## config.mk

```make
export PLATFORM = asap7
export DESIGN_NAME = exc_ctrl_mepc
export DESIGN_NICKNAME = d
export VERILOG_FILES = /design/src/rtl/exc_ctrl_mepc.sv
export SDC_FILE = /design/constraint.sdc
export NUM_CORES = 1
export LEC_CHECK = 0
export ABC_AREA = 1
export BUFFER_PORTS_ARGS = -buffer_cell BUFx2_ASAP7_75t_R
export CAP_MARGIN = 20
export CORE_ASPECT_RATIO = 0.7
export CORE_UTILIZATION = 45
export CORNER = TC
export DETAILED_ROUTE_END_ITERATION = 7
export HOLD_SLACK_MARGIN = 2.0
export PLACE_DENSITY_LB_ADDON = 0.05
export SYNTH_ARGS = -nofsm -noshare
export SYNTH_HDL_FRONTEND = slang
export SYNTH_SLANG_ARGS = --single-unit
```

## constraint.sdc

```tcl
# times in ps, capacitances in fF
create_clock -name clk_i -period 230 [get_ports clk_i]
set_input_delay 11.5 -clock clk_i [delete_from_list [all_inputs] [get_ports clk_i]]
set_output_delay 11.5 -clock clk_i [all_outputs]
set_load 0.5 [all_outputs]
```

## src/rtl/exc_ctrl_mepc.sv

```systemverilog
// exc_ctrl_mepc: exception/interrupt sequencer feeding the mEPC register and fetch redirect.
module exc_ctrl_mepc #(
   parameter int unsigned NrOfIrq = 4,
   parameter int unsigned AddrWidth = 32,
   parameter logic [AddrWidth-1:0] VectorBase = 32'h00000100
) (
   input  logic                 clk_i,
   input  logic                 rst_ni,
   input  logic                 tick_i,
   input  logic [NrOfIrq-1:0]   irq_i,
   input  logic                 ecall_i,
   input  logic                 mret_i,
   input  logic [AddrWidth-1:0] pc_cur_i,
   input  logic                 boundary_i,
   input  logic [AddrWidth-1:0] mepc_q_i,
   output logic                 mepc_we_o,
   output logic [AddrWidth-1:0] mepc_d_o,
   output logic                 redirect_o,
   output logic [AddrWidth-1:0] redirect_pc_o,
   output logic                 stall_o,
   output logic [3:0]           cause_o,
   output logic                 in_handler_o
);
   typedef enum logic [2:0] {IDLE, SAVE, JUMP, HANDLER, RETURN} state_e;
   state_e state_q, state_d;
   logic [NrOfIrq-1:0] pend_q, pend_d, prev_q, rise, clr, avail;
   logic mie_q, mie_d, take;
   logic [3:0] cause_q, cause_d, irq_idx;
   logic [AddrWidth-1:0] spc_q, spc_d;

   // An edge arriving on the boundary cycle is taken at once, not a cycle later.
   assign rise  = irq_i & ~prev_q;
   assign avail = pend_q | rise;
   assign take  = mie_q && boundary_i && (ecall_i || |avail);
   assign clr   = (state_q == JUMP && 32'(cause_q) < NrOfIrq) ? NrOfIrq'(1) << cause_q : '0;
   assign pend_d = (pend_q & ~clr) | rise;

   always_comb begin
      irq_idx = '0;
      for (int i = NrOfIrq - 1; i >= 0; i--) if (avail[i]) irq_idx = 4'(i);
   end

   always_comb begin
      state_d = state_q;
      mie_d   = mie_q;
      cause_d = cause_q;
      spc_d   = spc_q;
      case (state_q)
         IDLE: if (take) begin
            state_d = SAVE;
            cause_d = ecall_i ? 4'(NrOfIrq) : irq_idx;
            spc_d   = ecall_i ? pc_cur_i + AddrWidth'(4) : pc_cur_i;
         end
         SAVE: state_d = JUMP;
         JUMP: begin
            state_d = HANDLER;
            mie_d   = 1'b0;
         end
         HANDLER: state_d = mret_i ? RETURN : HANDLER;
         RETURN: begin
            state_d = IDLE;
            mie_d   = 1'b1;
         end
         default: state_d = IDLE;
      endcase
   end

   always_ff @(posedge clk_i or negedge rst_ni) begin
      if (!rst_ni) begin
         state_q <= IDLE;
         pend_q  <= '0;
         prev_q  <= '0;
         mie_q   <= 1'b1;
         cause_q <= '0;
         spc_q   <= '0;
      end else if (tick_i) begin
         state_q <= state_d;
         pend_q  <= pend_d;
         prev_q  <= irq_i;
         mie_q   <= mie_d;
         cause_q <= cause_d;
         spc_q   <= spc_d;
      end
   end

   assign mepc_we_o     = state_q == SAVE;
   assign mepc_d_o      = mepc_we_o ? spc_q : '0;
   assign redirect_o    = state_q == JUMP || state_q == RETURN;
   assign redirect_pc_o = state_q == JUMP ? VectorBase + (AddrWidth'(cause_q) << 2) :
                          state_q == RETURN ? mepc_q_i : '0;
   assign stall_o       = state_q == SAVE || state_q == JUMP || state_q == RETURN;
   assign cause_o       = cause_q;
   assign in_handler_o  = state_q == JUMP || state_q == HANDLER;
endmodule

```

; ---- Yosys cells after proc, flatten, opt, wreduce, memory -nomap -nowiden
; Index checks and enable logic that the tools add are counted.
; Widths: inputs -> output; s select.
[totals]
wordCells = 49
register_bits = 48
[op_classes]
shifts = 1
n_eq_ne = 5
n_addsub = 2
n_lt_le_gt_ge = 1
n_mux = 14
reduce_logical = 14
n_bitwise = 6
[ops]
columns = operator, count
row1 = $mux 32, 4
row2 = $add 32x3->32 const B, 1
row3 = $mux 4, 3
row4 = $pmux 3 s4, 1
row5 = $add 9x6->10 const A, 1
row6 = $and 4x4->4, 2
row7 = $not 4->4, 2
row8 = $or 4x4->4, 2
row9 = $eq 3x2->1 const B, 2
row10 = $mux 2, 3
row11 = $mux 3, 2
row12 = $logic_or 1x1->1, 5
row13 = $lt 4x3->1 const B, 1
row14 = $reduce_and 2->1, 2
row15 = $reduce_or 4->1, 1
row16 = $shl 1x4->4 const A, 1
row17 = $eq 3x1->1 const B, 1
row18 = $eq 3x3->1 const B, 1
row19 = $logic_and 1x1->1, 3
row20 = $logic_not 3->1, 1
row21 = $reduce_and 3->1, 1
row22 = $ne 2x2->1 const B, 1
row23 = $pmux 1 s2, 1
row24 = $reduce_bool 2->1, 1

; ---- Depth between registers and ports, before layout
; Gate-level depths: netlist of the first run.
[depth]
ltp_word = 8
mapped_depth = 10

; ---- Worst setup path before layout of the first run
; No wires, ideal clock.
[synth_path]
path_kind = reg-to-reg
startpoint = reg prev_q[0]
endpoint = reg spc_q[9]
path_stages_with_launch = 9
arrival_time_ps = 235.0
required_ps = 202.0
setup_time_ps = 28.0
slack_ps = -32.9
path_cell_list = DFFASRHQNx1 NAND2x1 NAND3x2 NOR2x2 NAND2x2 NAND2x2 INVx4 BUFx3 OAI22x1
[synth_via]
elab_chain_len = 7
[synth_rtl]
columns = item, line
row1 = start: declaration, 26  ; logic [NrOfIrq-1:0] pend_q, pend_d, prev_q, rise, clr, avail;
row2 = start signal: assignment, 79  ; prev_q <= irq_i;
row3 = $not 4->4, 32  ; assign rise = irq_i & ~prev_q;
row4 = $and 4x4->4, 32
row5 = $or 4x4->4, 33  ; assign avail = pend_q | rise;
row6 = $reduce_or 4->1, 34  ; assign take = mie_q && boundary_i && (ecall_i || |avail);
row7 = $logic_or 1x1->1, 34
row8 = $logic_and 1x1->1, 34
row9 = $reduce_and 3->1 (no line), n/a
row10 = end signal: assignment, 82  ; spc_q <= spc_d;
row11 = end: declaration, 29  ; logic [AddrWidth-1:0] spc_q, spc_d;
; Every way passes these cells.
; A chain may end at the register's enable or synchronous reset.

; ---- Final worst setup path of the first run
[layout_path]
startpoint = reg state_q[1]
endpoint = out mepc_d_o[18]
[layout_via]
elab_chain_len = 2
[layout_rtl]
columns = item, line
row1 = start: declaration, 25  ; state_e state_q, state_d;
row2 = start signal: assignment, 77  ; state_q <= state_d;
row3 = $eq 3x1->1, 86  ; assign mepc_we_o = state_q == SAVE;
row4 = $mux 32, 87  ; assign mepc_d_o = mepc_we_o ? spc_q : '0;
row5 = end: declaration, 17  ; output logic [AddrWidth-1:0] mepc_d_o,
; Every way passes these cells.

==> flow_summary.toml, run 1 <==
[status]
status = "finished, violations left"
violations = "setup timing"

[yosys]
synth_top_area_share_pct = 32.0
yosys-top-cells-area = "DFFASRHQNx1 (32%), NOR2x1 (12%), NAND2x1 (9.3%)"
syn_area_per_cell_sq_um = 0.127
synth_flop_cell = "DFFASRHQNx1"
netlist_instances = 437
synth_seq_cells = 47
yosysTopAreaCell = "DFFASRHQNx1"
synth_warnings = 1
synth_area_sq_um = 55.6
yosysUniqueCellTypes = 34
async_reset_ff_share_pct = 100
seq_area_frac_synth_pct = 32.0

[critical_path]
crit_type = "reg2out"
crit_path_start_kind = "register"
cp-end-kind = "primary output"
r2r_slack_ps = -34
crit_arrival_ps = 263
critical_path_required_ps = 219
path_max_fanout = 5

[cells_and_area]
syn_to_final_growth_pct = 49.7
final_area_sq_um = 83.3
antennaDiodeCount = 0
fin_nets = 803
final_layout_size_suffix_gt1_share_pct = 51.8
final_cells = 798

[die]
die_area_sq_um = 173
row_count = 34
ioPinCount = 146
design.core.area_sq_um = 121
die_y_um = 11.3
floorplan.initialDensity_pct = 45.8
dieWidth_um = 15.3

[min_path]
min_path_type = "in2reg"

[sta]
hold_violations = 0
finalSetupViolCount = 105
slew_headroom_pct = 73.7
max_freq_mhz = 3640
setup_slack_ps = -44.4
worst-slew-pin-transition_ps = 84.2
slew_viol_final = 0
timing.final.crit_share_pct = 119
rsz0062_at_grt = "true"
finalClockSkew_ps = 3.73
finalSetupTns_ps = -3663
holdWs_ps = 3.34
post-route-min-period_ps = 274

[global_route]
gr-total-overflow = 0
grt_pass1_vias = 4739
track_usage_pct = 10.5
grt_pass1_wl_um = 2290
grt_max_degree = 29

[detailed_routing]
wl_m4_um = 170
wl_per_cell_um = 1.87
wl_m2_um = 603
routed-wl-m3_um = 632
vias = 5066
dr.pass1.iters = 4
drc = 0
drt-total-wl_um = 1490
ant_nets = 0
drt-initial-drc-count = 87
viasPerCell = 6.35

[clock_network]
clk_latency_ps = 60
h-tree-depth = 2
root_buffer = "BUFx4"
numCtsBuffers = 5
cts_sinks = 47
clk_pin_slew_ps = 29
tritoncts = "done"
cts_max_path_buffers = 2

[power]
powerDensity_nw_per_um2 = 16900
ir_drop_mv = 5.75
power.leakage_nw = 74.3

[placed_design]
place_inst = 716
gp_congestion = 0.590
dpl.hpwl_um = 1110
place_area_sq_um = 72.1
portBuffers = 144

[run]
drv_cap = 0
-- timing repair --
item	4_1_cts	5_1_grt
endpoints found under the setup margin	105	106
hold buffers	55	2
setup buffers	8	6
endpoints found under the hold margin	52	2
pin swaps	9	11
gates resized for setup	78	29
gates cloned	6	2
-- placed cells by master, fill, tap and decap left out, drive strengths merged, types with 11 or more instances in the layout --
cell type	instances
AND2	32
AND3	40
AO21	28
AOI21	11
BUF	265
DFFASRHQN	47
INV	42
NAND2	62
NOR2	77
NOR3	11
OAI21	12
TIEHI	47
XOR2	15
-- cell usage after synthesis, types with 3 or more instances --
cell type    number
NOR2x1           75
NAND2x1          59
DFFASRHQNx1      47
AND3x1           40
INVx1            37
AND2x2           32
AO21x1           19
XOR2x2           15
BUFx2            13
OAI21x1          12
AOI21x1          11
NOR3x1           11
AO21x2            9
XNOR2x2           8
NAND3x1           7
OAI22x1           5
AND5x1            4
AO32x1            4
OA21x2            4
NAND2x2           3
OR2x2             3
-- final timing paths --
path | from | to | cells past startpoint
max | state_q[1]$_DFFE_PN0P_ | mepc_d_o[18] | 6
min | ecall_i | cause_o[2]$_DFFE_PN0P_ | 4
max reg2reg | prev_q[0]$_DFFE_PN0P_ | spc_q[30]$_DFFE_PN0P_ | 9
min reg2reg | pend_q[1]$_DFFE_PN0P_ | pend_q[1]$_DFFE_PN0P_ | 1
max in group asynchronous | rst_ni | mie_q$_DFFE_PN1P_ | 5
min in group asynchronous | rst_ni | spc_q[16]$_DFFE_PN0P_ | 5
-- final cells by class --
type / instances / area, sq um
fill: 691 / 38.2
multi-input combinational: 328 / 35.8
timing repair buffer: 259 / 22.7
sequential: 47 / 17.8
tie: 48 / 2.10
inverter: 40 / 1.98
tap: 68 / 1.98
clock buffer: 6 / 0.685
clock inverter: 2 / 0.190
-- flip-flops by register name, summed over array words and instances, names as in the netlist --
register	count
pend_q	4
cause_o	3
state_q	3
spc_q	32
mie_q	1
prev_q	4
-- cells by family (layout without fill, tap and decap cells) --
group / count (synthesis) / count (layout) / synth area share, %
flops: 47 / 47 / 32.0
compound gates: 65 / 65 / 12.6
other cells: 2 / 48 / 0.157
buf+inv: 60 / 307 / 7.02
xor+xnor: 23 / 23 / 6.63
simple gates: 240 / 240 / 41.6
-- metrics by stage --
| stage | util [%] | total power [mW] | setup WS [ps] |
|---|---|---|---|
| final | 68.6 | 1.41 | -44.4 |
| after detailed placement | 59.3 | 1.06 | -23.0 |
| after CTS | 67.0 | 1.35 | -42.8 |
| after floorplan | - | 0.864 | -24.7 |
| after global placement | 59.3 | 1.06 | -18.5 |
| after global routing | 68.6 | 1.46 | -53.0 |
-- layer usage --
layer  vias up  GRT usage (%)  share of wire, %
M6           0              0                 0
M5           0           3.50               5.6
M4          95           3.58                11
M2        2707           25.9                40
M1        1935              -                 -
M7           -              0                 0
M3         329           18.7                42
-- worst max-delay path: stages (launching register included) --
cell and delay [ps]:
DFFASRHQNx1 68, BUFx3 30, AND3x4 33, INVx5 15, BUFx12f 21, NOR2x2 10
BUFx2 21
-- report_power, final --
part | switching [mW] | internal, mW
clock network | 0.0888 | 0.0591
registers | 0.0879 | 0.377
logic | 0.348 | 0.451
No activity file was read; power rests on OpenSTA's default activity.
==> run 2: changes to the inputs <==
CAP_MARGIN = 10   (was 20)
CORE_UTILIZATION = 48   (was 45)
RECOVER_POWER = 50   (was default)
==> run 2 against run 1 <==
Net effect:
- hold slack worse by 0.64 ps
- die area decreased by 5.3%
- combinational power fell by 3.6%
- the run still ends with setup timing unresolved
- clock power shrank 3%
- sequential share of layout area up 0.16 points
- core utilization rose by 3.9 points
- sequential power grew 2%
- largest power group unchanged
- sequential cell count did not move
- critical path depth is 1 higher
- global-route usage up 0.47 points
- first-iteration DRC count shrank 1.1%
==> flow_summary.toml, run 2 (synthesized netlist as in run 1, its figures left out) <==
[power]
ir_drop_mv = 5.51
powerDensity_nw_per_um2 = 16800
power.leakage_nw = 75.0
p_total_mw = 1.39

[cells_and_area]
syn_to_final_growth_pct = 48.5
regMostFlops = "spc_q"
fin_util_pct = 72.5
final_layout_size_suffix_gt1_share_pct = 51.8
top_regs = "spc_q: 32 flops, pend_q: 4 flops, prev_q: 4 flops"
final_area_sq_um = 82.6
antennaDiodeCount = 0
largest_register_ffs = 32
fin_nets = 790
mostFrequentLayoutCells = "BUFx2 (148), BUFx3 (74), NAND2x1 (57), NOR2x1 (48)"
final_common_cell = "BUFx2"

[sta]
worst-slew-pin-transition_ps = 109
post-route-min-period_ps = 273
hold_violations = 0
timing.final.crit_share_pct = 119
finalSetupTns_ps = -3603
slew_headroom_pct = 66.0
finalClockSkew_ps = 4.71
rsz0062_at_grt = "true"
max_freq_mhz = 3660
slew_viol_final = 0
setup_slack_ps = -43.1
finalSetupViolCount = 103

[global_route]
track_usage_pct = 11.0
grt_max_degree = 31
grt_pass1_vias = 4700
gr-total-overflow = 0
grt_pass1_wl_um = 2330

[clock_network]
clk_latency_ps = 59
cts_max_path_buffers = 2
cts_sinks = 47
root_buffer = "BUFx4"
numCtsBuffers = 5
h-tree-depth = 2
clk_pin_slew_ps = 28
tritoncts = "done"

[placed_design]
place_area_sq_um = 71.6
gp_congestion = 0.574
dpl.hpwl_um = 1090
portBuffers = 144
post-place-ws_ps = -23.2

[die]
die_y_um = 11.0
row_count = 33
ioPinCount = 146
design.core.area_sq_um = 114
dieWidth_um = 14.9
floorplan.initialDensity_pct = 48.8
die_area_sq_um = 164

[critical_path]
slowest_stage = "DFFASRHQNx1"
path_max_fanout = 5
slowest_delay_ps = 69
crit_chain = "BUFx6f, INVx3, AND3x4, INVx6, BUFx12f, NOR2x2, BUFx3"
crit_type = "reg2out"
crit_path_start_kind = "register"
crit_arrival_ps = 262
cp-end-kind = "primary output"
critical_path_required_ps = 219

[detailed_routing]
drt-total-wl_um = 1470
drt-initial-drc-count = 86
wl_m2_um = 573
ant_nets = 0
wl_m4_um = 170
routed-wl-m3_um = 660
vias = 4909
drc = 0
viasPerCell = 6.28
dr.pass1.iters = 3
top_layer = "M5"
wl_per_cell_um = 1.88

[status]
violations = "setup timing"
status = "finished, violations left"

[run]
drv_cap = 0

[min_path]
min_path_type = "in2reg"
run 2: cell types whose count changed in the layout (fill, tap and decap cells not counted), sizes merged:
cell,delta
BUF,-13
INV,-1
run 2: stage by stage:
stage | cells | hold WS (ps)
6_report | 782 | 2.70
2_1_floorplan | 483 | -15.2
4_1_cts | 775 | 2.17
3_3_place_gp | 707 | 33.9
3_5_place_dp | 707 | 35.1
5_1_grt | 782 | 2.41
run 2: timing repair:
action	4_1_cts	5_1_grt
endpoints found under the hold margin	58	1
setup buffers	8	6
cloned	7	0
hold buffers	48	1
gates resized for setup	129	6
pin swaps	11	7
setup endpoints to repair	105	109
run 2: routing by layer:
layer	vias up	global-route usage [%]
M3	335	20.1
M1	1908	-
M6	0	0
M2	2575	26.8
M5	0	3.13
M7	-	0
M4	91	3.78
run 2: final timing paths:
check / startpoint / end / slack (ps) / cells past startpoint
max in group asynchronous: rst_ni / spc_q[21]$_DFFE_PN0P_ / 164 / 5
min in group asynchronous: rst_ni / mie_q$_DFFE_PN1P_ / 14 / 5
setup reg to reg: prev_q[0]$_DFFE_PN0P_ / spc_q[26]$_DFFE_PN0P_ / -40 / 9
hold / removal: pc_cur_i[9] / spc_q[9]$_DFFE_PN0P_ / 3 / 5
hold reg to reg: pend_q[1]$_DFFE_PN0P_ / pend_q[1]$_DFFE_PN0P_ / 59 / 1
setup / recovery: state_q[0]$_DFFE_PN0P_ / mepc_d_o[3] / -43 / 7
run 2: power breakdown:
group | switching [mW] | internal (mW) | total, mW
clock network | 0.0828 | 0.0607 | 0.143
registers | 0.0947 | 0.377 | 0.472
logic | 0.344 | 0.426 | 0.770
run 2: cell type report:
class / count / area [sq um]
clock inverters: 1 / 0.102
fillers: 639 / 31.4
well taps: 66 / 1.92
tie cells: 48 / 2.10
repair buffers: 246 / 21.8
clock buffers: 6 / 0.714
inverters: 40 / 2.01
flip-flops and latches: 47 / 17.8
multi-input cells: 328 / 36.2
run 2: critical path, delay by kind of cell, from the launching register on:
kind | cells | cell delay [ps]
buffers and inverters | 5 | 90
flip-flops | 1 | 69
AND/OR/NAND/NOR | 2 | 39
==> run 3: changes to the inputs <==
CTS_BUF_LIST = BUFx4_ASAP7_75t_R   (was default)
==> run 3 against run 2 <==
Net effect:
- the run still ends with setup timing unresolved
- sequential power about the same
- cell area up 0.71%
- final cell count up 0.38%
- non-clock buffer count is 3 higher
- total power fell by 0.37%
- wire length stayed put
- core utilization is 0.51 points higher
- critical path type unchanged
- largest cell class unchanged
==> flow_summary.toml, run 3 (synthesized netlist as in run 1, its figures left out) <==
[power]
switching_share_pct = 38.0
ir_drop_mv = 4.67
powerDensity_nw_per_um2 = 16600
p_sw_mw = 0.525
p_total_mw = 1.38
power.internal_mw = 0.855
power.leakage_nw = 76.5
p_comb_share_pct = 56.6
p_seq_share_pct = 34.2
pwr-share-clk_pct = 9.2

[sta]
rsz0062_at_grt = "true"
finalSetupViolCount = 105
hold_violations = 0
timing.final.crit_share_pct = 119
post-route-min-period_ps = 274
max_freq_mhz = 3660
holdWs_ps = 1.74
slew_headroom_pct = 66.3
finalClockSkew_ps = 5.60
worst-slew-pin-transition_ps = 108
finalSetupTns_ps = -3749
slew_viol_final = 0
setup_slack_ps = -43.6

[cells_and_area]
fillers = 642
final_layout_size_suffix_gt1_share_pct = 52.2
fin_util_pct = 73.0
final_cells = 785
largest_register_ffs = 32
fin_nets = 793
final_common_cell = "BUFx2"
mostFrequentLayoutCells = "BUFx2 (148), BUFx3 (75), NAND2x1 (56), NOR2x1 (48)"
antennaDiodeCount = 0
syn_to_final_growth_pct = 49.6
regMostFlops = "spc_q"
top_regs = "spc_q: 32 flops, pend_q: 4 flops, prev_q: 4 flops"
final_area_sq_um = 83.2

[detailed_routing]
vias = 4957
ant_nets = 0
viasPerCell = 6.31
dr.pass1.iters = 4
drt-initial-drc-count = 75
drt-total-wl_um = 1470
drc = 0
wl_per_cell_um = 1.88

[global_route]
gr-total-overflow = 0
track_usage_pct = 11.0
grt_max_degree = 31
grt_pass1_vias = 4713
grt_pass1_wl_um = 2330

[die]
floorplan.initialDensity_pct = 48.8
die_area_sq_um = 164
design.core.area_sq_um = 114
row_count = 33
die_y_um = 11.0
dieWidth_um = 14.9
ioPinCount = 146

[critical_path]
crit_top_cell = "BUFx6f"
crit_type = "reg2out"
r2r_slack_ps = -40
crit_chain = "BUFx6f, INVx3, AND3x4, BUFx6f, AND2x2, BUFx2"
cp_top_family = "buffers and inverters"
cp-end-kind = "primary output"
path_max_fanout = 14
critical_path_required_ps = 219
path_buf_inv = 4
slowest_delay_ps = 69
crit_arrival_ps = 262
crit_path_start_kind = "register"
r2r_cells = 9
slowest_stage = "DFFASRHQNx1"
r2r-start = "prev_q[0]$_DFFE_PN0P_"
r2r_end = "spc_q[26]$_DFFE_PN0P_"

[placed_design]
dpl.hpwl_um = 1090
post-place-ws_ps = -23.2
portBuffers = 144
place_area_sq_um = 71.6
gp_congestion = 0.574
place_inst = 707

[clock_network]
clk_pin_slew_ps = 31
cts_sinks = 47
root_buffer = "BUFx4"
clk_latency_ps = 61
cts_max_path_buffers = 2
tritoncts = "done"
numCtsBuffers = 5
h-tree-depth = 2

[status]
status = "finished, violations left"
violations = "setup timing"

[min_path]
min-delay-start = "irq_i[0]"
hold_depth = 4
min_path_type = "in2reg"
hold_end = "prev_q[0]$_DFFE_PN0P_"

[run]
drv_cap = 0
==> run 3: cell count changes in the layout (fill, tap and decap cells not counted), sizes merged <==
cell,previous run,this run
BUF,252,254
INV,41,42
==> run 3: cell type report <==
type	count	area, sq um	area share (%)
multi-input cells	328	36.5	43.8
repair buffers	249	22.2	26.7
flip-flops and latches	47	17.8	21.4
tie cells	48	2.10	2.52
inverters	40	2.01	2.42
well taps	66	1.92	2.31
clock buffers	5	0.510	0.613
clock inverters	2	0.160	0.193
==> run 3: routing by layer <==
layer / share of wire [%] / GRT usage [%] / vias to the layer above / wire length [um]
M1: - / - / 1914 / -
M2: 39 / 26.8 / 2587 / 575
M3: 44 / 20.2 / 360 / 650
M4: 12 / 3.71 / 96 / 174
M5: 5.0 / 3.29 / 0 / 73
M6: 0 / 0 / 0 / 0
M7: 0 / 0 / - / 0
==> run 3: how the worst max path moves through the flow <==
stage          slack [ps]                    from                    end  depth (start not counted)
6_report              -44  state_q[0]$_DFFE_PN0P_           mepc_d_o[15]                          6
5_1_grt               -53  state_q[0]$_DFFE_PN0P_            mepc_d_o[4]                          7
4_1_cts               -42  state_q[0]$_DFFE_PN0P_            mepc_d_o[7]                          7
3_5_place_dp          -23   prev_q[1]$_DFFE_PN0P_  spc_q[28]$_DFFE_PN0P_                          9
3_3_place_gp          -17   prev_q[1]$_DFFE_PN0P_  spc_q[30]$_DFFE_PN0P_                          9
2_1_floorplan         -25   prev_q[0]$_DFFE_PN0P_  spc_q[18]$_DFFE_PN0P_                          9
==> run 3: what timing repair did <==
item                                    CTS  global route
gates cloned                              8             0
endpoints found under the setup margin  105           109
endpoints found under the hold margin    58             1
hold buffers                             48             1
gates resized for setup                 133            11
setup buffers                             9             7
pin swaps                                13             7
==> run 3: power groups by stage <==
stage | combinational, mW | sequential (mW) | clock (mW)
2_1_floorplan | 0.413 | 0.451 | 0
3_3_place_gp | 0.586 | 0.454 | 0
3_5_place_dp | 0.592 | 0.455 | 0
4_1_cts | 0.760 | 0.470 | 0.127
5_1_grt | 0.819 | 0.478 | 0.135
6_report | 0.782 | 0.472 | 0.127
==> run 3: worst register-to-register path: cells and delay by family (launching register included) <==
kind / cells / stage delay, ps
DFF: 1 / 69
buffers and inverters: 3 / 71
and+or+nand+nor: 5 / 99
AOI/OAI and AO/OA: 1 / 11
